The PDK used here is ASAP7 with modified .lib files: the timing, capacitance and power values were changed, while the .lef, .gds and wire RC files are unchanged. All results below are for the modified .lib, and differ from what the original PDK gives.

$ cat config.mk
export PLATFORM = asap7
export DESIGN_NAME = uart_tx_fifo
export DESIGN_NICKNAME = d
export VERILOG_FILES = /design/src/rtl/uart_tx_fifo.sv
export SDC_FILE = /design/constraint.sdc
export NUM_CORES = 1
export LEC_CHECK = 0
export BC_NLDM_LIB_FILES = /design/modified/asap7sc7p5t_AO_RVT_FF_nldm_211120.lib /design/modified/asap7sc7p5t_INVBUF_RVT_FF_nldm_220122.lib /design/modified/asap7sc7p5t_OA_RVT_FF_nldm_211120.lib /design/modified/asap7sc7p5t_SIMPLE_RVT_FF_nldm_211120.lib /design/modified/asap7sc7p5t_SEQ_RVT_FF_nldm_220123.lib
export BUFFER_PORTS_ARGS = -buffer_cell BUFx4_ASAP7_75t_R
export CAP_MARGIN = 10
export CORE_ASPECT_RATIO = 1.75
export CORE_MARGIN = 3
export CORE_UTILIZATION = 48
export CORNER = BC
export CTS_BUF_LIST = BUFx4_ASAP7_75t_R BUFx8_ASAP7_75t_R
export DETAILED_ROUTE_END_ITERATION = 12
export HOLD_SLACK_MARGIN = 15.0
export PLACE_DENSITY = 0.78
export REMOVE_ABC_BUFFERS = 1
export SYNTH_ARGS = -nofsm -noshare
export SYNTH_HDL_FRONTEND = slang
export SYNTH_SLANG_ARGS = --single-unit
$ cat constraint.sdc
# times in ps, capacitances in fF
create_clock -name clk -period 1087 [get_ports clk]
set_input_delay 163.05 -clock clk [delete_from_list [all_inputs] [get_ports clk]]
set_output_delay 163.05 -clock clk [all_outputs]
set_load 1 [all_outputs]
$ cat src/rtl/uart_tx_fifo.sv
// Generic circular FIFO: registered count and full flag, combinational head read.
// Latency: a write is visible at the head on the cycle after it is accepted.
// Backpressure: a write while full is ignored; the producer watches full.
module uart_tx_fifo_buf #(
    parameter int W     = 8,
    parameter int DEPTH = 16
) (
    input  logic                     clk,
    input  logic                     reset_n,
    input  logic                     push,
    input  logic [W-1:0]             push_dat,
    input  logic                     pop,
    output logic [W-1:0]             pop_dat,
    output logic [$clog2(DEPTH):0]   count,
    output logic                     full
);
    localparam int AW = $clog2(DEPTH);
    localparam int CW = AW + 1;

    logic [W-1:0]  mem [DEPTH];
    logic [AW-1:0] wr_ptr;
    logic [AW-1:0] rd_ptr;
    logic [CW-1:0] count_nxt;
    logic          wr_acc;
    logic          rd_acc;

    // Acceptance looks only at the registered full flag, so a pop in the
    // same cycle never frees room for a write.
    assign wr_acc  = push && !full;
    assign rd_acc  = pop && (count != '0);
    assign pop_dat = mem[rd_ptr];

    always_comb begin
        count_nxt = count;
        if (wr_acc && !rd_acc)
            count_nxt = count + CW'(1);
        else if (!wr_acc && rd_acc)
            count_nxt = count - CW'(1);
    end

    always_ff @(posedge clk or negedge reset_n) begin
        if (!reset_n) begin
            wr_ptr <= '0;
            rd_ptr <= '0;
            count  <= '0;
            full   <= 1'b0;
        end else begin
            if (wr_acc)
                wr_ptr <= wr_ptr + AW'(1);
            if (rd_acc)
                rd_ptr <= rd_ptr + AW'(1);
            count <= count_nxt;
            full  <= (count_nxt == CW'(DEPTH));
        end
    end

    always_ff @(posedge clk) begin
        if (wr_acc)
            mem[wr_ptr] <= push_dat;
    end
endmodule

// Queued UART transmitter: FIFO buffered, configurable data width, parity and stop bits.
// Latency: a write captured at edge E0 into an idle empty block drives the start bit from E0+1.
// Backpressure: writes while tx_full are dropped and flagged by a one-cycle tx_overflow.
module uart_tx_fifo #(
    parameter int CLK_HZ     = 50000000,
    parameter int BAUD       = 115200,
    parameter int DATA_W     = 8,
    parameter int FIFO_DEPTH = 16,
    parameter int PARITY     = 0,
    parameter int STOP_BITS  = 1
) (
    input  logic                          clk,
    input  logic                          reset_n,
    input  logic                          tx_en,
    input  logic [DATA_W-1:0]             tx_data,
    output logic                          tx_full,
    output logic                          tx_busy,
    output logic                          tx_overflow,
    output logic [$clog2(FIFO_DEPTH):0]   fifo_count,
    output logic                          tx
);
    localparam int DIV      = (CLK_HZ + BAUD / 2) / BAUD;
    localparam int STOP_LEN = STOP_BITS * DIV;
    localparam int CNT_W    = (STOP_LEN > 2) ? $clog2(STOP_LEN) : 1;
    localparam int BIT_W    = $clog2(DATA_W);

    localparam logic [CNT_W-1:0] DIV_LAST  = CNT_W'(DIV - 1);
    localparam logic [CNT_W-1:0] STOP_LAST = CNT_W'(STOP_LEN - 1);
    localparam logic [BIT_W-1:0] BIT_LAST  = BIT_W'(DATA_W - 1);

    if (DIV < 2) begin : g_bad_div
        $error("uart_tx_fifo: CLK_HZ/BAUD gives fewer than 2 cycles per bit");
    end
    if (DATA_W < 5 || DATA_W > 9 || PARITY < 0 || PARITY > 2 ||
        STOP_BITS < 1 || STOP_BITS > 2 || FIFO_DEPTH < 2 ||
        (FIFO_DEPTH & (FIFO_DEPTH - 1)) != 0) begin : g_bad_cfg
        $error("uart_tx_fifo: illegal parameter combination");
    end

    typedef enum logic [2:0] {
        ST_IDLE,
        ST_START,
        ST_DATA,
        ST_PARITY,
        ST_STOP
    } state_t;

    state_t              state;
    logic [CNT_W-1:0]    div_cnt;
    logic [BIT_W-1:0]    bit_cnt;
    logic [DATA_W-1:0]   shreg;
    logic                par_bit;
    logic [DATA_W-1:0]   head;
    logic                frame_end;
    logic                pop;

    uart_tx_fifo_buf #(
        .W     (DATA_W),
        .DEPTH (FIFO_DEPTH)
    ) u_fifo (
        .clk      (clk),
        .reset_n  (reset_n),
        .push     (tx_en),
        .push_dat (tx_data),
        .pop      (pop),
        .pop_dat  (head),
        .count    (fifo_count),
        .full     (tx_full)
    );

    // The last stop cycle doubles as the load point, so queued frames run back to back.
    assign frame_end = (state == ST_STOP) && (div_cnt == STOP_LAST);
    assign pop       = (fifo_count != '0) && ((state == ST_IDLE) || frame_end);
    assign tx_busy   = (state != ST_IDLE) || (fifo_count != '0);

    always_ff @(posedge clk or negedge reset_n) begin
        if (!reset_n)
            tx_overflow <= 1'b0;
        else
            tx_overflow <= tx_en && tx_full;
    end

    always_ff @(posedge clk or negedge reset_n) begin
        if (!reset_n) begin
            state   <= ST_IDLE;
            tx      <= 1'b1;
            div_cnt <= '0;
            bit_cnt <= '0;
            shreg   <= '0;
            par_bit <= 1'b0;
        end else if (pop) begin
            state   <= ST_START;
            tx      <= 1'b0;
            div_cnt <= '0;
            shreg   <= head;
            par_bit <= (PARITY == 2) ? ~^head : ^head;
        end else begin
            case (state)
                ST_IDLE: begin
                    tx <= 1'b1;
                end
                ST_START: begin
                    if (div_cnt == DIV_LAST) begin
                        div_cnt <= '0;
                        bit_cnt <= '0;
                        tx      <= shreg[0];
                        state   <= ST_DATA;
                    end else begin
                        div_cnt <= div_cnt + CNT_W'(1);
                    end
                end
                ST_DATA: begin
                    if (div_cnt == DIV_LAST) begin
                        div_cnt <= '0;
                        if (bit_cnt == BIT_LAST) begin
                            if (PARITY != 0) begin
                                tx    <= par_bit;
                                state <= ST_PARITY;
                            end else begin
                                tx    <= 1'b1;
                                state <= ST_STOP;
                            end
                        end else begin
                            bit_cnt <= bit_cnt + BIT_W'(1);
                            shreg   <= shreg >> 1;
                            tx      <= shreg[1];
                        end
                    end else begin
                        div_cnt <= div_cnt + CNT_W'(1);
                    end
                end
                ST_PARITY: begin
                    if (div_cnt == DIV_LAST) begin
                        div_cnt <= '0;
                        tx      <= 1'b1;
                        state   <= ST_STOP;
                    end else begin
                        div_cnt <= div_cnt + CNT_W'(1);
                    end
                end
                ST_STOP: begin
                    if (frame_end) begin
                        div_cnt <= '0;
                        state   <= ST_IDLE;
                    end else begin
                        div_cnt <= div_cnt + CNT_W'(1);
                    end
                end
                default: begin
                    tx    <= 1'b1;
                    state <= ST_IDLE;
                end
            endcase
        end
    end
endmodule
$ cat asap7_excerpts/config.mk
# From asap7/config.mk (excerpt)
# The design's config.mk overrides what is set with ?=.
export DONT_USE_CELLS          = *x1p*_ASAP7* *xp*_ASAP7*
export DONT_USE_CELLS          += SDF* ICG*
export IO_PLACER_H             ?= M4
export IO_PLACER_V             ?= M5
export PLACE_DENSITY ?= 0.60
export MIN_ROUTING_LAYER       ?= M2
export MIN_CLK_ROUTING_LAYER   ?= M4
export MAX_ROUTING_LAYER       ?= M7
$ cat asap7_excerpts/tech.lef
# From asap7/lef/asap7_tech_1x_201209.lef (excerpt)
LAYER M1
  TYPE ROUTING ;
  DIRECTION VERTICAL ;
  PITCH 0.036 ;
  WIDTH 0.018 ;
END M1
LAYER M2
  TYPE ROUTING ;
  DIRECTION HORIZONTAL ;
  WIDTH 0.018 ;
  PITCH 0.045 0.036 ;
END M2
LAYER M3
  TYPE ROUTING ;
  DIRECTION VERTICAL ;
  PITCH 0.036 ;
  WIDTH 0.018 ;
END M3
LAYER M4
  TYPE ROUTING ;
  DIRECTION HORIZONTAL ;
  PITCH 0.048 ;
  WIDTH 0.024 ;
END M4
LAYER M5
  TYPE ROUTING ;
  DIRECTION VERTICAL ;
  PITCH 0.048 ;
  WIDTH 0.024 ;
END M5
LAYER M6
  TYPE ROUTING ;
  DIRECTION HORIZONTAL ;
  PITCH 0.064 ;
  WIDTH 0.032 ;
END M6
LAYER M7
  TYPE ROUTING ;
  DIRECTION VERTICAL ;
  PITCH 0.064 ;
  WIDTH 0.032 ;
  TYPE ROUTING ;
  DIRECTION VERTICAL ;
END M7
# From asap7/lef/asap7sc7p5t_28_R_1x_220121a.lef (excerpt)
SITE asap7sc7p5t
  CLASS CORE ;
  SIZE 0.054 BY 0.270 ;
END asap7sc7p5t
$ cat asap7_excerpts/setRC.tcl
# From asap7/setRC.tcl (excerpt)
# Resistance in kohm and capacitance in fF, per um of wire. Final timing uses extracted values instead.
set_layer_rc -layer M2 -resistance 4.62311E-02 -capacitance 1.84542E-01
set_layer_rc -layer M3 -resistance 3.63251E-02 -capacitance 1.53955E-01
set_layer_rc -layer M4 -resistance 2.03083E-02 -capacitance 1.89434E-01
set_layer_rc -layer M5 -resistance 1.93005E-02 -capacitance 1.71593E-01
set_layer_rc -layer M6 -resistance 1.18619E-02 -capacitance 1.76146E-01
set_layer_rc -layer M7 -resistance 1.25311E-02 -capacitance 1.47030E-01
set_wire_rc -signal -resistance 3.23151E-02 -capacitance 1.73323E-01
set_wire_rc -clock -resistance 5.13971E-02 -capacitance 1.44549E-01
$ cat asap7_excerpts/modified/cells.lib
/* modified .lib: these are not the original PDK's values */
/* Excerpt of the modified library that the flow read. It holds, for a selection of cell families,
   the type with the most instances after synthesis of the first run. Some cells of the worst setup
   path after synthesis of the first run are included. Some of that path's arcs have their delay
   table, with only the index points near the path's slews and loads. Of an arc's conditions, only
   those that set its delay on the path are kept. Further tables are examples, with their first few
   index points only. Units and nominal conditions, the same in each file, are given once.
   Everything else is left out. */
/* /design/modified/asap7sc7p5t_AO_RVT_FF_nldm_211120.lib (modified) */
library (asap7sc7p5t_AO_RVT_FF_nldm_211120) {
  delay_model : table_lookup;
  capacitive_load_unit (1,ff);
  leakage_power_unit : "1pW";
  time_unit : "1ps";
  voltage_unit : "1V";
  input_threshold_pct_fall : 50;
  input_threshold_pct_rise : 50;
  nom_voltage : 0.77;
  output_threshold_pct_fall : 50;
  output_threshold_pct_rise : 50;
  slew_lower_threshold_pct_fall : 10;
  slew_lower_threshold_pct_rise : 10;
  slew_upper_threshold_pct_fall : 90;
  slew_upper_threshold_pct_rise : 90;
  lu_table_template (delay_template_7x7_x1) {
    variable_1 : input_net_transition;
    variable_2 : total_output_net_capacitance;
  }
  power_lut_template (power_template_7x7_x1) {
    variable_1 : input_transition_time;
    variable_2 : total_output_net_capacitance;
  }
  cell (AO21x1_ASAP7_75t_R) {
    area : 0.08748;
    leakage_power () {
      value : 123.843;
    }
    pin (Y) {
      direction : output;
      function : "(A1 * A2) + (B)";
      timing () {
        related_pin : "A1";
        timing_sense : positive_unate;
        timing_type : combinational;
        cell_rise (delay_template_7x7_x1) {
          index_1 ("5, 10");
          index_2 ("0.72, 1.44");
          values ( \
            "16.6124, 19.6771", \
            "17.7953, 20.8649" \
          );
        }
      }
      internal_power () {
        related_pin : "B";
        when : "(!A1 * !A2)";
        rise_power (power_template_7x7_x1) {
          index_1 ("5, 10");
          index_2 ("0.72, 1.44");
          values ( \
            "0.175634, 0.183896", \
            "0.167201, 0.174" \
          );
        }
      }
    }
    pin (A1) {
      direction : input;
      capacitance : 0.694409;
      rise_capacitance : 0.694409;
      fall_capacitance : 0.684989;
    }
    pin (A2) {
      direction : input;
      capacitance : 0.710274;
      rise_capacitance : 0.710274;
      fall_capacitance : 0.710081;
    }
    pin (B) {
      direction : input;
      capacitance : 0.710599;
      rise_capacitance : 0.702036;
      fall_capacitance : 0.710599;
    }
  }
}
/* /design/modified/asap7sc7p5t_INVBUF_RVT_FF_nldm_220122.lib (modified) */
library (asap7sc7p5t_INVBUF_RVT_FF_nldm_211120) {
  lu_table_template (delay_template_7x7_x1) {
    variable_1 : input_net_transition;
    variable_2 : total_output_net_capacitance;
  }
  cell (BUFx2_ASAP7_75t_R) {
    area : 0.0729;
    leakage_power () {
      value : 82.6297;
    }
    pin (Y) {
      direction : output;
      function : "A";
      timing () {
        related_pin : "A";
        timing_sense : positive_unate;
        timing_type : combinational;
        cell_fall (delay_template_7x7_x1) {
          index_1 ("40, 80, 160");
          index_2 ("5.76, 11.52");
          values ( \
            "33.2668, 41.2335", \
            "41.147, 49.3343", \
            "52.3257, 60.6748" \
          );
        }
      }
    }
    pin (A) {
      direction : input;
      capacitance : 0.582812;
      rise_capacitance : 0.582812;
      fall_capacitance : 0.582473;
    }
  }
  cell (INVx1_ASAP7_75t_R) {
    area : 0.04374;
    leakage_power () {
      value : 29.0284;
    }
    pin (Y) {
      direction : output;
      function : "!A";
      timing () {
        related_pin : "A";
        timing_sense : negative_unate;
        timing_type : combinational;
        cell_rise (delay_template_7x7_x1) {
          index_1 ("5, 10");
          index_2 ("0.72, 1.44");
          values ( \
            "7.05284, 9.73459", \
            "9.05991, 12.0182" \
          );
        }
      }
    }
    pin (A) {
      direction : input;
      capacitance : 0.594833;
      rise_capacitance : 0.5948;
      fall_capacitance : 0.594833;
    }
  }
}
/* /design/modified/asap7sc7p5t_OA_RVT_FF_nldm_211120.lib (modified) */
library (asap7sc7p5t_OA_RVT_FF_nldm_211120) {
  lu_table_template (delay_template_7x7_x1) {
    variable_1 : input_net_transition;
    variable_2 : total_output_net_capacitance;
  }
  cell (OA211x2_ASAP7_75t_R) {
    area : 0.11664;
    leakage_power () {
      value : 128.548;
    }
    pin (Y) {
      direction : output;
      function : "(A1 * B * C) + (A2 * B * C)";
    }
    pin (A1) {
      direction : input;
      capacitance : 0.449168;
      rise_capacitance : 0.44541;
      fall_capacitance : 0.449168;
    }
    pin (A2) {
      direction : input;
      capacitance : 0.473448;
      rise_capacitance : 0.473156;
      fall_capacitance : 0.473448;
    }
    pin (B) {
      direction : input;
      capacitance : 0.362724;
      rise_capacitance : 0.362724;
      fall_capacitance : 0.357142;
    }
    pin (C) {
      direction : input;
      capacitance : 0.371227;
      rise_capacitance : 0.371227;
      fall_capacitance : 0.364488;
    }
  }
  cell (OA21x2_ASAP7_75t_R) {
    area : 0.10206;
    pin (Y) {
      direction : output;
      function : "(A1 * B) + (A2 * B)";
      timing () {
        related_pin : "B";
        timing_sense : positive_unate;
        timing_type : combinational;
        when : "(A1 * !A2)";
        cell_rise (delay_template_7x7_x1) {
          index_1 ("10, 20, 40, 80");
          index_2 ("1.44, 2.88");
          values ( \
            "22.1089, 25.3975", \
            "24.4218, 27.7057", \
            "28.0098, 31.3794", \
            "33.1738, 36.6112" \
          );
        }
      }
    }
    pin (A1) {
      direction : input;
      capacitance : 0.513236;
      rise_capacitance : 0.5064;
      fall_capacitance : 0.513236;
    }
    pin (A2) {
      direction : input;
      capacitance : 0.538247;
      rise_capacitance : 0.538247;
      fall_capacitance : 0.538189;
    }
    pin (B) {
      direction : input;
      capacitance : 0.528146;
      rise_capacitance : 0.528146;
      fall_capacitance : 0.522279;
    }
  }
}
/* /design/modified/asap7sc7p5t_SIMPLE_RVT_FF_nldm_211120.lib (modified) */
library (asap7sc7p5t_SIMPLE_RVT_FF_nldm_250407) {
  lu_table_template (delay_template_7x7) {
    variable_1 : input_net_transition;
    variable_2 : total_output_net_capacitance;
  }
  power_lut_template (power_template_7x7) {
    variable_1 : input_transition_time;
    variable_2 : total_output_net_capacitance;
  }
  cell (AND3x1_ASAP7_75t_R) {
    area : 0.08748;
    cell_leakage_power : 99.9476;
    leakage_power () {
      value : 99.9476;
    }
    pin (Y) {
      direction : output;
      function : "(A * B * C)";
      timing () {
        related_pin : "A";
        timing_sense : positive_unate;
        timing_type : combinational;
        cell_rise (delay_template_7x7) {
          index_1 ("5, 10, 20");
          index_2 ("0.72, 1.44");
          values ( \
            "19.2413, 22.3685", \
            "20.7752, 23.885", \
            "23.8159, 26.942" \
          );
        }
      }
    }
    pin (A) {
      direction : input;
      capacitance : 0.54879;
      rise_capacitance : 0.548034;
      fall_capacitance : 0.54879;
    }
    pin (B) {
      direction : input;
      capacitance : 0.514455;
      rise_capacitance : 0.514455;
      fall_capacitance : 0.505072;
    }
    pin (C) {
      direction : input;
      capacitance : 0.54215;
      rise_capacitance : 0.54215;
      fall_capacitance : 0.532122;
    }
  }
  cell (NAND2x1_ASAP7_75t_R) {
    area : 0.08748;
    cell_leakage_power : 100.041;
    leakage_power () {
      value : 100.041;
    }
    pin (Y) {
      direction : output;
      function : "(!A) + (!B)";
      timing () {
        related_pin : "B";
        timing_sense : negative_unate;
        timing_type : combinational;
        cell_rise (delay_template_7x7) {
          index_1 ("20, 40");
          index_2 ("0.72, 1.44");
          values ( \
            "17.5809, 22.47", \
            "23.327, 29.7325" \
          );
        }
      }
      internal_power () {
        related_pin : "B";
        rise_power (power_template_7x7) {
          index_1 ("5, 10");
          index_2 ("0.72, 1.44");
          values ( \
            "0.357409, 0.390764", \
            "0.325978, 0.354917" \
          );
        }
      }
    }
    pin (A) {
      direction : input;
      capacitance : 1.00345;
      rise_capacitance : 1.00345;
      fall_capacitance : 0.972138;
    }
    pin (B) {
      direction : input;
      capacitance : 1.00491;
      rise_capacitance : 1.00341;
      fall_capacitance : 1.00491;
    }
  }
  cell (NAND2x2_ASAP7_75t_R) {
    area : 0.1458;
    pin (Y) {
      direction : output;
      function : "(!A) + (!B)";
      timing () {
        related_pin : "B";
        timing_sense : negative_unate;
        timing_type : combinational;
        cell_fall (delay_template_7x7) {
          index_1 ("5, 10");
          index_2 ("5.76, 11.52, 23.04");
          values ( \
            "17.0107, 27.29, 47.7283", \
            "19.6415, 29.9458, 50.4161" \
          );
        }
      }
    }
    pin (A) {
      direction : input;
      capacitance : 1.95215;
      rise_capacitance : 1.95215;
      fall_capacitance : 1.89366;
    }
    pin (B) {
      direction : input;
      capacitance : 2.06624;
      rise_capacitance : 2.06269;
      fall_capacitance : 2.06624;
    }
  }
  cell (NOR2x1_ASAP7_75t_R) {
    area : 0.08748;
    cell_leakage_power : 45.8729;
    leakage_power () {
      value : 45.8729;
    }
    pin (Y) {
      direction : output;
      function : "(!A * !B)";
      timing () {
        related_pin : "A";
        timing_sense : negative_unate;
        timing_type : combinational;
        cell_rise (delay_template_7x7) {
          index_1 ("5, 10");
          index_2 ("0.72, 1.44, 2.88");
          values ( \
            "13.6602, 17.4634, 24.9021", \
            "16.1139, 20.0385, 27.5143" \
          );
        }
      }
    }
    pin (A) {
      direction : input;
      capacitance : 1.1657;
      rise_capacitance : 1.12644;
      fall_capacitance : 1.1657;
    }
    pin (B) {
      direction : input;
      capacitance : 1.18148;
      rise_capacitance : 1.18148;
      fall_capacitance : 1.17939;
    }
  }
  cell (OR3x1_ASAP7_75t_R) {
    area : 0.08748;
    cell_leakage_power : 82.9996;
    leakage_power () {
      value : 82.9996;
    }
    pin (Y) {
      direction : output;
      function : "(A) + (B) + (C)";
      timing () {
        related_pin : "C";
        timing_sense : positive_unate;
        timing_type : combinational;
        cell_fall (delay_template_7x7) {
          index_1 ("40, 80");
          index_2 ("1.44, 2.88, 5.76");
          values ( \
            "50.9211, 59.03, 72.9002", \
            "58.4883, 66.8361, 81.0059" \
          );
        }
      }
    }
    pin (A) {
      direction : input;
      capacitance : 0.712528;
      rise_capacitance : 0.712528;
      fall_capacitance : 0.711189;
    }
    pin (B) {
      direction : input;
      capacitance : 0.668374;
      rise_capacitance : 0.655591;
      fall_capacitance : 0.668374;
    }
    pin (C) {
      direction : input;
      capacitance : 0.704432;
      rise_capacitance : 0.690148;
      fall_capacitance : 0.704432;
    }
  }
  cell (TIEHIx1_ASAP7_75t_R) {
    area : 0.04374;
    cell_leakage_power : 1.35781;
    leakage_power () {
      value : 1.35781;
    }
    pin (H) {
      direction : output;
      function : "1";
    }
  }
  cell (XNOR2x2_ASAP7_75t_R) {
    area : 0.16038;
    cell_leakage_power : 132.754;
    leakage_power () {
      value : 132.754;
    }
    pin (Y) {
      direction : output;
      function : "(A * B) + (!A * !B)";
      timing () {
        related_pin : "A";
        timing_sense : non_unate;
        timing_type : combinational;
        cell_rise (delay_template_7x7) {
          index_1 ("5, 10");
          index_2 ("1.44, 2.88");
          values ( \
            "24.2603, 26.9132", \
            "25.6121, 28.2713" \
          );
        }
      }
    }
    pin (A) {
      direction : input;
      capacitance : 1.0606;
      rise_capacitance : 1.05431;
      fall_capacitance : 1.0606;
    }
    pin (B) {
      direction : input;
      capacitance : 0.994053;
      rise_capacitance : 0.994053;
      fall_capacitance : 0.899853;
    }
  }
}
/* /design/modified/asap7sc7p5t_SEQ_RVT_FF_nldm_220123.lib (modified) */
library (asap7sc7p5t_SEQ_RVT_FF_nldm_220123) {
  lu_table_template (delay_template_7x7) {
    variable_1 : input_net_transition;
    variable_2 : total_output_net_capacitance;
  }
  power_lut_template (passive_power_template_7x1) {
    variable_1 : input_transition_time;
  }
  cell (DFFHQNx1_ASAP7_75t_R) {
    area : 0.2916;
    leakage_power () {
      value : 232.075;
    }
    pin (QN) {
      direction : output;
      function : "IQN";
      timing () {
        related_pin : "CLK";
        timing_sense : non_unate;
        timing_type : rising_edge;
        cell_rise (delay_template_7x7) {
          index_1 ("5, 10, 20");
          index_2 ("0.72, 1.44");
          values ( \
            "62.7841, 68.9803", \
            "65.7097, 71.8319", \
            "70.4786, 76.6785" \
          );
        }
      }
    }
    pin (CLK) {
      direction : input;
      capacitance : 0.438488;
      rise_capacitance : 0.434657;
      fall_capacitance : 0.438488;
      internal_power () {
        when : "(!D * !QN)";
        fall_power (passive_power_template_7x1) {
          index_1 ("5, 10, 20");
          values ( \
            "0.839429, 0.832653, 0.826622" \
          );
        }
      }
    }
    pin (D) {
      direction : input;
      capacitance : 0.521934;
      rise_capacitance : 0.521934;
      fall_capacitance : 0.520175;
    }
    ff (IQN,IQNN) {
      clocked_on : "CLK";
      next_state : "!D";
    }
  }
}
The following results are with the modified .lib, not the original.
* Word level (Yosys, flattened, before mapping)
Memory sizes are Yosys's and may differ from the RTL's. Index checks and enable logic that the tools add are counted.
Storage, ports and cells: word-level logic and storage cells 89, output and inout port bits 9, RAM bits 128, bits of input ports 11, memories kept 1, register bits 39
Memories:
- u_fifo.mem | words 16, bits a word 8, rd ports 1, clocked after memory_dff 0, write ports 1, line 20 | logic [W-1:0] mem [DEPTH];
Operators by class: add/sub/neg operators 6, mux-type cells 29, equality and inequality tests 18, bitwise operators 1, reductions and logical operators 24
Operators by type and width (number):
- $mux W8 | 4
- $mux W3 | 9
- $mux W9 | 3
- $pmux W9 S2 | 1
- $ne A3 B2 Y1 const B | 5
- $pmux W3 S5 | 1
- $mux W5 | 2
- $add A9 B1 Y9 const B | 1
- $eq A9 B9 Y1 const B | 1
- $add A4 B1 Y4 const B | 2
- $logic_and A1 B1 Y1 | 7
- $mux W1 | 7
- $eq A3 B2 Y1 const B | 2
- $eq A3 B3 Y1 const B | 2
- $ne A2 B1 Y1 const B | 3
- $ne A2 B2 Y1 const B | 3
- $pmux W3 S2 | 1
- $reduce_and A6 Y1 | 1
- $reduce_bool A2 Y1 | 3
- $reduce_bool A3 Y1 | 2
- $add A5 B1 Y5 const B | 1
- $eq A5 B5 Y1 const B | 1
- $reduce_and A5 Y1 | 1
- $reduce_bool A5 Y1 | 1
- 11 further kinds | 14

* Depth between registers and ports, before layout
Gate-level depths: netlist of the first run.
depth in word-level cells 9, gate-level depth with buffers 9, mapped depth without buffers 7

* Hierarchy
From an unflattened synthesis of the first run, not the netlist that was laid out.
Unflattened totals: cell total of the unflattened synthesis 921, area total of the unflattened synthesis 119.381 um2
Modules (own cells, without submodules):
- uart_tx_fifo_buf | cells each 781, sequential area each 42.632 um2, instances 1, area an instance 98.809 um2
- uart_tx_fifo | cells each 140, sequential area each 9.477 um2, instances 1, area an instance 20.572 um2

* Worst setup path after synthesis of the first run
Ideal clock, no wire load.
kind input -> register, start point in tx_en, end point mem u_fifo.mem[11][5], required time 1058.6 ps, cell stages on the path 6, arrival 402.4 ps, buffers on the path 1, library setup time 28.4 ps, setup slack 656.3 ps, cell sequence NAND2x2 OR3x1 OR3x1 BUFx2 NAND2x1 OA21x2
On the way: cells in the longest elaborated chain, start to end 3
Ends and longest elaborated chain:
- start, declared | line 76 | input logic tx_en,
- $logic_and A1 B1 Y1 | line 29 | assign wr_acc = push && !full;
- $mux W1 | line 58 | if (wr_acc)
- $mux W1 (not written as such) | line 59 | mem[wr_ptr] <= push_dat;
- end, declared | line 20
No other way between the ends.

* Final worst setup path of the first run
start point reg div_cnt[0], end point reg u_fifo.full
On the way: cells in the longest elaborated chain, start to end 9, elaborated cells between the ends (all ways) 11, classes of those cells eq/ne: 2; mux: 2; reduce/logical: 7
Ends and longest elaborated chain:
- start, declared | line 111 | logic [CNT_W-1:0] div_cnt;
- start signal, assigned | line 171 | div_cnt <= div_cnt + CNT_W'(1);
- start signal, assigned | line 191 | div_cnt <= div_cnt + CNT_W'(1);
- start signal, assigned | line 200 | div_cnt <= div_cnt + CNT_W'(1);
- $eq A9 B9 Y1 * | line 134 | assign frame_end = (state == ST_STOP) && (div_cnt == STOP_LAST);
- $logic_and A1 B1 Y1 * | line 134
- $logic_or A1 B1 Y1 * | line 135 | assign pop = (fifo_count != '0) && ((state == ST_IDLE) || frame_end);
- $logic_and A1 B1 Y1 * | line 135
- $logic_and A1 B1 Y1 * | line 30 | assign rd_acc = pop && (count != '0);
- $logic_and A1 B1 Y1 / $logic_not A1 Y1 (equally long branches) | line 37, 35
- $mux W5 / $logic_and A1 B1 Y1 (equally long branches) | line 37, 35
- $mux W5 * | line 35 | if (wr_acc && !rd_acc)
- $eq A5 B5 Y1 * | line 53 | full <= (count_nxt == CW'(DEPTH));
- end signal, assigned | line 53
- end, declared | line 15 | output logic full
Mark *: on every way between the ends. The rest lies on a longest branch, timed or not. A chain may end at the register's enable or synchronous reset.

* Use of the excerpt's cells after synthesis of the first run
Cells by type:
- DFFHQNx1 | number 128, area 37.325 um2
- NAND2x1 | number 124, area 10.848 um2
- AO21x1 | number 102, area 8.923 um2
- INVx1 | number 97, area 4.243 um2
- OA211x2 | number 66, area 7.698 um2
- OA21x2 | number 66, area 6.736 um2
- BUFx2 | number 62, area 4.520 um2
- NOR2x1 | number 58, area 5.074 um2
- OR3x1 | number 43, area 3.762 um2
- AND3x1 | number 41, area 3.587 um2
- XNOR2x2 | number 13, area 2.085 um2
- NAND2x2 | number 1, area 0.146 um2
- TIEHIx1 | number 1, area 0.044 um2
- types not in the excerpt (24) | number 121, area 23.780 um2
- all cells | number 923, area 118.769 um2

* Worst setup path after synthesis of the first run, arc by arc
Ideal clock, no wire load.
Launch: kind input -> register, input arrival 163.0 ps
Arcs:
- NAND2x2 | timing arc B->Y, transitions rise->fall, input slew 0.0 ps, load 7.46 fF, arc delay 17.4 ps, output arrival 180.4 ps
- OR3x1 | timing arc C->Y, transitions fall->fall, input slew 46.3 ps, load 4.61 fF, arc delay 68.6 ps, output arrival 249.1 ps
- OR3x1 | timing arc C->Y, transitions fall->fall, input slew 51.9 ps, load 5.61 fF, arc delay 74.6 ps, output arrival 323.7 ps
- BUFx2 | timing arc A->Y, transitions fall->fall, input slew 59.8 ps, load 6.49 fF, arc delay 38.2 ps, output arrival 361.8 ps
- NAND2x1 | timing arc B->Y, transitions fall->rise, input slew 23.3 ps, load 0.53 fF, arc delay 17.2 ps, output arrival 379.0 ps
- OA21x2 | timing arc B->Y, transitions rise->rise, input slew 25.8 ps, load 0.52 fF, arc delay 23.4 ps, output arrival 402.4 ps
At the end point: arrival 402.4 ps, required time 1058.6 ps, setup slack 656.3 ps

The following results are with the modified .lib, not the original.
==> flow_metrics.env, run 1 <==
export IMPL_fill_cells=1249
export IMPL_netlist_top_cells_count="DFFHQNx1 (128), NAND2x1 (124), AO21x1 (102)"
export IMPL_status="completed"
export IMPL_grt_pass1_vias=7151
export IMPL_port_buffers=19
export IMPL_power_leakage_nw=101
export IMPL_crit_chain="NOR3x1, AO21x1, NAND2x1, AOI22x1, XNOR2x2, AND5x1"
export IMPL_design_area_um2=127
export IMPL_via_count=7711
export IMPL_ioPinCount=20
export IMPL_period_needed_ps=479
export IMPL_cts_resized=0
export IMPL_synth_compound_area_frac=0.224
export IMPL_die_y_um=26.8
export IMPL_syn_area_um2=119
export IMPL_slowest_delay_ps=114
export IMPL_die_w_um=17.9
export IMPL_busiest_layer="M3"
export IMPL_cap_violations=0
export IMPL_async_flop_share=0.234
export IMPL_skew_ps=4.94
export IMPL_row_count=76
export IMPL_clock_root_buffer="BUFx4"
export IMPL_critPathCaptureType="register"
export IMPL_place_inst=1069
export IMPL_drt_total_wl_um=2370
export IMPL_grt_use_m2=0.113
export IMPL_worst_path_max_fanout=23
export IMPL_first_iter_violations=192
export IMPL_layout_cells_non_filler=1101
export IMPL_cp_top_family="simple AND/OR/NAND/NOR gates"
export IMPL_m4_length_um=157
export IMPL_synthTopCellsByArea="DFFHQNx1 (31%), DFFASRHQNx1 (12%), NAND2x1 (9.1%)"
export IMPL_cts_setup_buffers=0
export IMPL_power_density_nw_per_um2=8540
export IMPL_yosysSeqAreaShare=0.439
export IMPL_drcViolationCount=0
export IMPL_drive_gt1_frac=0.246
export IMPL_cp_slowest_cell="NAND2x1"
export IMPL_synth_xor_area_frac=0.0203
export IMPL_synth_comb_area_leader="simple AND/OR/NAND/NOR gates"
export IMPL_synth_fa_ha_area_frac=0
export IMPL_worstPathRequired_ps=1130
export IMPL_maxSlewHeadroom=0.293
export IMPL_setup_viol=0
export IMPL_antennaDiodeCount=0
export IMPL_htree_levels=4
export IMPL_crit_arrival_ps=522
export IMPL_critPathLaunchType="register"
export IMPL_ctsHoldBuffers=0
export IMPL_initial_core_util=0.489
export IMPL_numCtsBuffers=17
export IMPL_track_usage=0.0597
export IMPL_avgSynthCellArea_um2=0.129
export IMPL_gr_total_overflow=0
export IMPL_grt_first_pass_wirelength_um=3680
export IMPL_gp_congestion=0.563
export IMPL_grt_max_degree=125
export IMPL_vias_per_cell=7.00
export IMPL_wl_m2_um=804
export IMPL_tns_ps=0
export IMPL_dpl_cell_area_um2=122
export IMPL_max_freq_ghz=2.09
export IMPL_final_util=0.522
export IMPL_first_pass_iters=4
export IMPL_clk_path_buf_depth=2
export IMPL_synth_top_cell_by_area="DFFHQNx1"
export IMPL_synth_top_area_frac=0.314
export IMPL_wl_m3_um=1360
export IMPL_ys_seq_elements=167
export IMPL_core_um2=243
export IMPL_fin_crit_sh=0.440
export IMPL_hp_class="register to register"
export IMPL_dieArea_um2=480
export IMPL_grtUsagem4=0.0140
export IMPL_clkTransAtPathRegs_ps=15
export IMPL_hold_viol=0
export IMPL_yosysUniqueCellTypes=37
export IMPL_synthSimpleGateAreaFrac=0.239
export IMPL_synth_cells=923
export IMPL_grt_m3_usage=0.143
export IMPL_cts_sinks=167
export IMPL_postRouteAntennaNets=0
export IMPL_synthFlopType="DFFHQNx1"
export IMPL_syn_to_final_growth_pct=6.69
export IMPL_ir_worst_vdd_mv=1.74
export IMPL_critPathBufInv=0
export IMPL_fin_nets=947
export IMPL_post_dp_hpwl_um=1640
export IMPL_worstMarginPinSlew_ps=226
export IMPL_cts_tree="built"
export IMPL_rsz0062_at_grt="false"
export IMPL_path_class="register to register"
export IMPL_clkLatencyLatePin_ps=70
export IMPL_yosysMostFrequentCell="DFFHQNx1"
export IMPL_yosys_warnings=1
export IMPL_final_max_slew_viol_count=0
export IMPL_routedWlPerCell_um=2.15
==> worst register-to-register path, stage delays in order (launching register included) <==
cell	delay, ps
DFFASRHQNx1	113
NOR3x1	77
AO21x1	53
NAND2x1	115
AOI22x1	31
XNOR2x2	35
AND5x1	31
==> area by class of cell <==
cell class / count / area (um2) / area share
flip-flops and latches: 167 / 52.1 / 0.411
clock inverters: 14 / 1.44 / 0.0114
well taps: 152 / 4.43 / 0.0350
multi-input cells: 592 / 57.4 / 0.453
inverters: 97 / 4.24 / 0.0335
tie cells: 39 / 1.71 / 0.0135
clock buffers: 18 / 3.08 / 0.0243
repair buffers: 22 / 2.26 / 0.0178
==> per-layer routing <==
layer / vias to the layer above / part of all wire
M1: 3079 / -
M2: 4307 / 0.34
M3: 292 / 0.57
M4: 33 / 0.066
M5: 0 / 0.020
M6: 0 / 0
M7: - / 0
==> registers in the layout (all words and copies together), names as in the netlist <==
name           cells
u_fifo.rd_ptr      4
state              3
div_cnt            9
u_fifo.count       5
tx_overflow        1
bit_cnt            3
u_fifo.mem       128
shreg              8
u_fifo.wr_ptr      4
u_fifo.full        1
tx                 1
==> path summary, 6_finish.rpt <==
path,start,endpoint,slack [ps],cells after the start
min in group asynchronous,reset_n,u_fifo.rd_ptr[1],82,1
max reg2reg,div_cnt[0],u_fifo.full,608,6
min,bit_cnt[2],bit_cnt[2],74,1
max in group asynchronous,reset_n,tx,940,1
min reg2reg,bit_cnt[2],bit_cnt[2],74,1
max,div_cnt[0],u_fifo.full,608,6
==> kinds of logic (layout without fill, tap and decap cells) <==
family	after synthesis	count (layout)
compound gates	261	261
xor+xnor	15	15
buf+inv	163	151
flops	167	167
other cells	1	39
simple gates	316	316
==> through the flow <==
step	setup slack, ps	power, mW	hold WS, ps
after floorplan	259	0.871	71.1
after global placement	594	0.913	73.2
after detailed placement	589	0.917	73.7
after CTS	606	1.08	74.1
after global routing	586	1.11	75.9
final	608	1.08	74.4
==> where the power goes <==
| group | internal, mW | switching (mW) |
|---|---|---|
| Sequential | 0.459 | 0.0710 |
| Clock | 0.0886 | 0.0827 |
| Combinational | 0.252 | 0.129 |
==> cells in the final DEF (no fill, tap or decap), drive strengths merged <==
cell	Yosys	layout
AO221	1	1
NAND2	125	125
NOR3	1	1
AND3	41	41
AO32	7	7
AND2	21	21
NOR2	59	59
TIEHI	1	39
CKINVDC	0	1
DFFHQN	128	128
XNOR2	13	13
BUF	66	40
OAI22	1	1
AOI21	4	4
XOR2	2	2
OA21	66	66
OR4	3	3
OR3	45	45
OR2	5	5
AOI22	2	2
AND5	3	3
AO21	102	102
DFFASRHQN	39	39
AND4	12	12
OAI21	11	11
OA211	66	66
OR5	1	1
OA22	1	1
INV	97	110
Power figures use the tool's default switching activity.
==> run 2: changes to the inputs <==
--- a/config.mk
+++ b/config.mk
@@ -5,6 +5,7 @@
 export SDC_FILE = /design/constraint.sdc
 export NUM_CORES = 1
 export LEC_CHECK = 0
+export ABC_AREA = 1
 export BC_NLDM_LIB_FILES = /design/modified/asap7sc7p5t_AO_RVT_FF_nldm_211120.lib /design/modified/asap7sc7p5t_INVBUF_RVT_FF_nldm_220122.lib /design/modified/asap7sc7p5t_OA_RVT_FF_nldm_211120.lib /design/modified/asap7sc7p5t_SIMPLE_RVT_FF_nldm_211120.lib /design/modified/asap7sc7p5t_SEQ_RVT_FF_nldm_220123.lib
 export BUFFER_PORTS_ARGS = -buffer_cell BUFx4_ASAP7_75t_R
 export CAP_MARGIN = 10
@@ -15,7 +16,7 @@
 export CTS_BUF_LIST = BUFx4_ASAP7_75t_R BUFx8_ASAP7_75t_R
 export DETAILED_ROUTE_END_ITERATION = 12
 export HOLD_SLACK_MARGIN = 15.0
-export PLACE_DENSITY = 0.78
+export PLACE_DENSITY = 0.81
 export REMOVE_ABC_BUFFERS = 1
 export SYNTH_ARGS = -nofsm -noshare
 export SYNTH_HDL_FRONTEND = slang
==> constraint.sdc (replaced) <==
# times in ps, capacitances in fF
create_clock -name clk -period 410 [get_ports clk]
set_input_delay 61.5 -clock clk [delete_from_list [all_inputs] [get_ports clk]]
set_output_delay 61.5 -clock clk [all_outputs]
set_load 1 [all_outputs]
The following results are with the modified .lib, not the original.
==> run 2 against run 1 <==
Effect of this change:
- core utilization up 0.56 points
- clock-buffer cell count up 1
- critical path depth up 5
- non-clock buffer count up 21
- sequential share of layout area down 1.5 points
- area after synthesis up 2.2%
- clock power rose to 2.6 times the previous value
- worst setup slack worse by 580 ps
- sequential power up 150%
- routed wire length up 4.2%
- power rose to 2.6 times the previous value
==> flow_metrics.env, run 2 <==
export IMPL_status="completed"
export IMPL_routedWlPerCell_um=2.05
export IMPL_grt_max_degree=53
export IMPL_track_usage=0.0620
export IMPL_port_buffers=19
export IMPL_syn_to_final_growth_pct=8.35
export IMPL_synth_top_cell_by_area="DFFHQNx1"
export IMPL_whs_ps=20.5
export IMPL_r2r_setup_slack_ps=30
export IMPL_numCtsBuffers=17
export IMPL_rsz0062_at_grt="false"
export IMPL_worstMarginPinSlew_ps=133
export IMPL_grt_first_pass_wirelength_um=3880
export IMPL_grtUsagem4=0.0143
export IMPL_avgSynthCellArea_um2=0.122
export IMPL_clk_path_buf_depth=2
export IMPL_wl_m2_um=769
export IMPL_synth_comb_area_leader="compound AO/OA/AOI/OAI gates"
export IMPL_power_density_nw_per_um2=21200
export IMPL_cts_tree="built"
export IMPL_synth_cells=993
export IMPL_post_dp_hpwl_um=1740
export IMPL_first_iter_violations=201
export IMPL_synthTopCellsByArea="DFFHQNx1 (31%), DFFASRHQNx1 (12%), AO21x1 (12%)"
export IMPL_fin_crit_sh=0.927
export IMPL_yosysMostFrequentCell="INVx1"
export IMPL_hold_viol=0
export IMPL_mostFrequentLayoutCells="INVx1 (178), AO21x1 (161), DFFHQNx1 (128)"
export IMPL_core_um2=249
export IMPL_fin_nets=1046
export IMPL_vias_per_cell=6.82
export IMPL_largest_register_ffs=128
export IMPL_hp_class="primary input to async pin"
export IMPL_skew_ps=4.49
export IMPL_wl_m3_um=1410
export IMPL_ioPinCount=20
export IMPL_clkLatencyLatePin_ps=69
export IMPL_antennaDiodeCount=0
export IMPL_synth_compound_area_frac=0.264
export IMPL_synthFlopType="DFFHQNx1"
export IMPL_p_sw_frac=0.267
export IMPL_yosysUniqueCellTypes=36
export IMPL_grt_pass1_vias=7539
export IMPL_drive_gt1_frac=0.272
export IMPL_p_clk_frac=0.162
export IMPL_worst_path_max_fanout=11
export IMPL_synthSimpleGateAreaFrac=0.181
export IMPL_synth_top_area_frac=0.307
export IMPL_syn_area_um2=121
export IMPL_via_count=8198
export IMPL_reg2reg_depth=11
export IMPL_m4_length_um=207
export IMPL_max_freq_ghz=2.63
export IMPL_yosysSeqAreaShare=0.429
export IMPL_mostFrequentLayoutCell="INVx1"
export IMPL_postRouteAntennaNets=0
export IMPL_clkTransAtPathRegs_ps=15
export IMPL_worstPathRequired_ps=454
export IMPL_power_switching_mw=0.744
export IMPL_r2r_end="u_fifo.full"
export IMPL_rr_startpoint="div_cnt[0]"
export IMPL_power_leakage_nw=107
export IMPL_cts_sinks=167
export IMPL_initial_core_util=0.487
export IMPL_htree_levels=4
export IMPL_p_seq_frac=0.465
export IMPL_setup_viol=0
export IMPL_reg_largest_list="u_fifo.mem x128, div_cnt x9, shreg x8"
export IMPL_critPathLaunchType="register"
export IMPL_cap_violations=0
export IMPL_grt_m3_usage=0.146
export IMPL_critPathCaptureType="register"
export IMPL_final_max_slew_viol_count=0
export IMPL_maxSlewHeadroom=0.585
export IMPL_ys_seq_elements=167
export IMPL_design_area_um2=132
export IMPL_cts_setup_buffers=0
export IMPL_gr_total_overflow=0
export IMPL_die_w_um=18.0
export IMPL_netlist_top_cells_count="INVx1 (179), AO21x1 (161), DFFHQNx1 (128)"
export IMPL_combPwrFrac=0.374
export IMPL_intPower_mw=2.04
export IMPL_synth_fa_ha_area_frac=0
export IMPL_path_class="register to register"
export IMPL_dieArea_um2=487
export IMPL_die_y_um=27.0
export IMPL_largest_register="u_fifo.mem"
export IMPL_synth_xor_area_frac=0.0201
export IMPL_drcViolationCount=0
export IMPL_ir_worst_vdd_mv=5.40
export IMPL_crit_arrival_ps=425
export IMPL_yosys_warnings=1
export IMPL_drt_total_wl_um=2470
export IMPL_grt_use_m2=0.114
export IMPL_period_needed_ps=380
export IMPL_async_flop_share=0.234
export IMPL_first_pass_iters=4
export IMPL_busiest_layer="M3"
export IMPL_clock_root_buffer="BUFx4"
export IMPL_dpl_cell_area_um2=127
export IMPL_row_count=77
export IMPL_gp_congestion=0.576
==> run 2: cell types whose count changed in the layout (fill, tap and decap cells not counted), moves of 42 or more <==
cell	previous run	this run
OR3x1	43	1
AND2x2	20	67
OA211x2	66	2
NAND2x1	124	22
AO21x1	102	161
AND3x1	41	83
INVx1	97	178
==> run 2: power groups by stage <==
| stage | registers (mW) | clock network (mW) | logic (mW) |
|---|---|---|---|
| final | 1.30 | 0.451 | 1.04 |
| after global routing | 1.31 | 0.469 | 1.09 |
| after CTS | 1.30 | 0.453 | 1.04 |
| after detailed placement | 1.32 | 0 | 1.03 |
| after global placement | 1.32 | 0 | 1.03 |
| after floorplan | 1.31 | 0 | 0.907 |
==> run 2: final cells by class <==
class | instances | area, um2
fillers | 1300 | 118
multi-input cells | 580 | 56.5
flip-flops and latches | 167 | 52.1
inverters | 187 | 8.44
well taps | 154 | 4.49
repair buffers | 43 | 4.04
clock buffers | 19 | 3.25
tie cells | 39 | 1.71
clock inverters | 13 | 0.977
==> run 2: worst max path at each step <==
stage	start	end	slack (ps)
2_1_floorplan	u_fifo.rd_ptr[0]	shreg[6]	-131
3_3_place_gp	div_cnt[0]	u_fifo.full	43
3_5_place_dp	div_cnt[0]	u_fifo.full	37
4_1_cts	div_cnt[0]	u_fifo.full	32
5_1_grt	div_cnt[0]	shreg[1]	20
6_report	div_cnt[0]	u_fifo.full	30
==> run 2: critical path: stages (launching register included) <==
cell         delay, ps
DFFASRHQNx1         97
INVx4               14
AND2x4              22
NAND2x2             17
OAI21x1             26
NAND2x2             40
BUFx3               33
XOR2x1              28
XOR2x1              25
OAI21x1             13
INVx1               11
AND3x2              24
==> run 2: kinds of logic (layout without fill, tap and decap cells) <==
logic type,after synthesis,count (layout)
flops,167,167
buf+inv,245,262
simple gates,242,242
other cells,1,39
xor+xnor,15,15
compound gates,323,323
==> run 2: layer usage <==
| metal | vias up | part of all wire |
|---|---|---|
| M7 | - | 0 |
| M6 | 0 | 0 |
| M5 | 0 | 0.033 |
| M4 | 54 | 0.084 |
| M3 | 442 | 0.57 |
| M2 | 4450 | 0.31 |
| M1 | 3252 | - |
==> run 2: stage by stage <==
step / utilization / setup slack (ps) / total power [mW] / TNS [ps] / std cells
floorplan: - / -131 / 2.22 / -1367 / 973
global placement: 0.510 / 43.1 / 2.34 / 0 / 1166
detailed placement: 0.510 / 37.2 / 2.35 / 0 / 1166
CTS: 0.527 / 32.5 / 2.79 / 0 / 1201
global route: 0.528 / 20.2 / 2.87 / 0 / 1202
finish: 0.528 / 29.8 / 2.79 / 0 / 1202
==> run 2: repair_timing <==
| action | in CTS | in global routing |
|---|---|---|
| hold endpoints to repair | 40 | 1 |
| hold buffers | 3 | 1 |
| gates resized for setup | 0 | 0 |
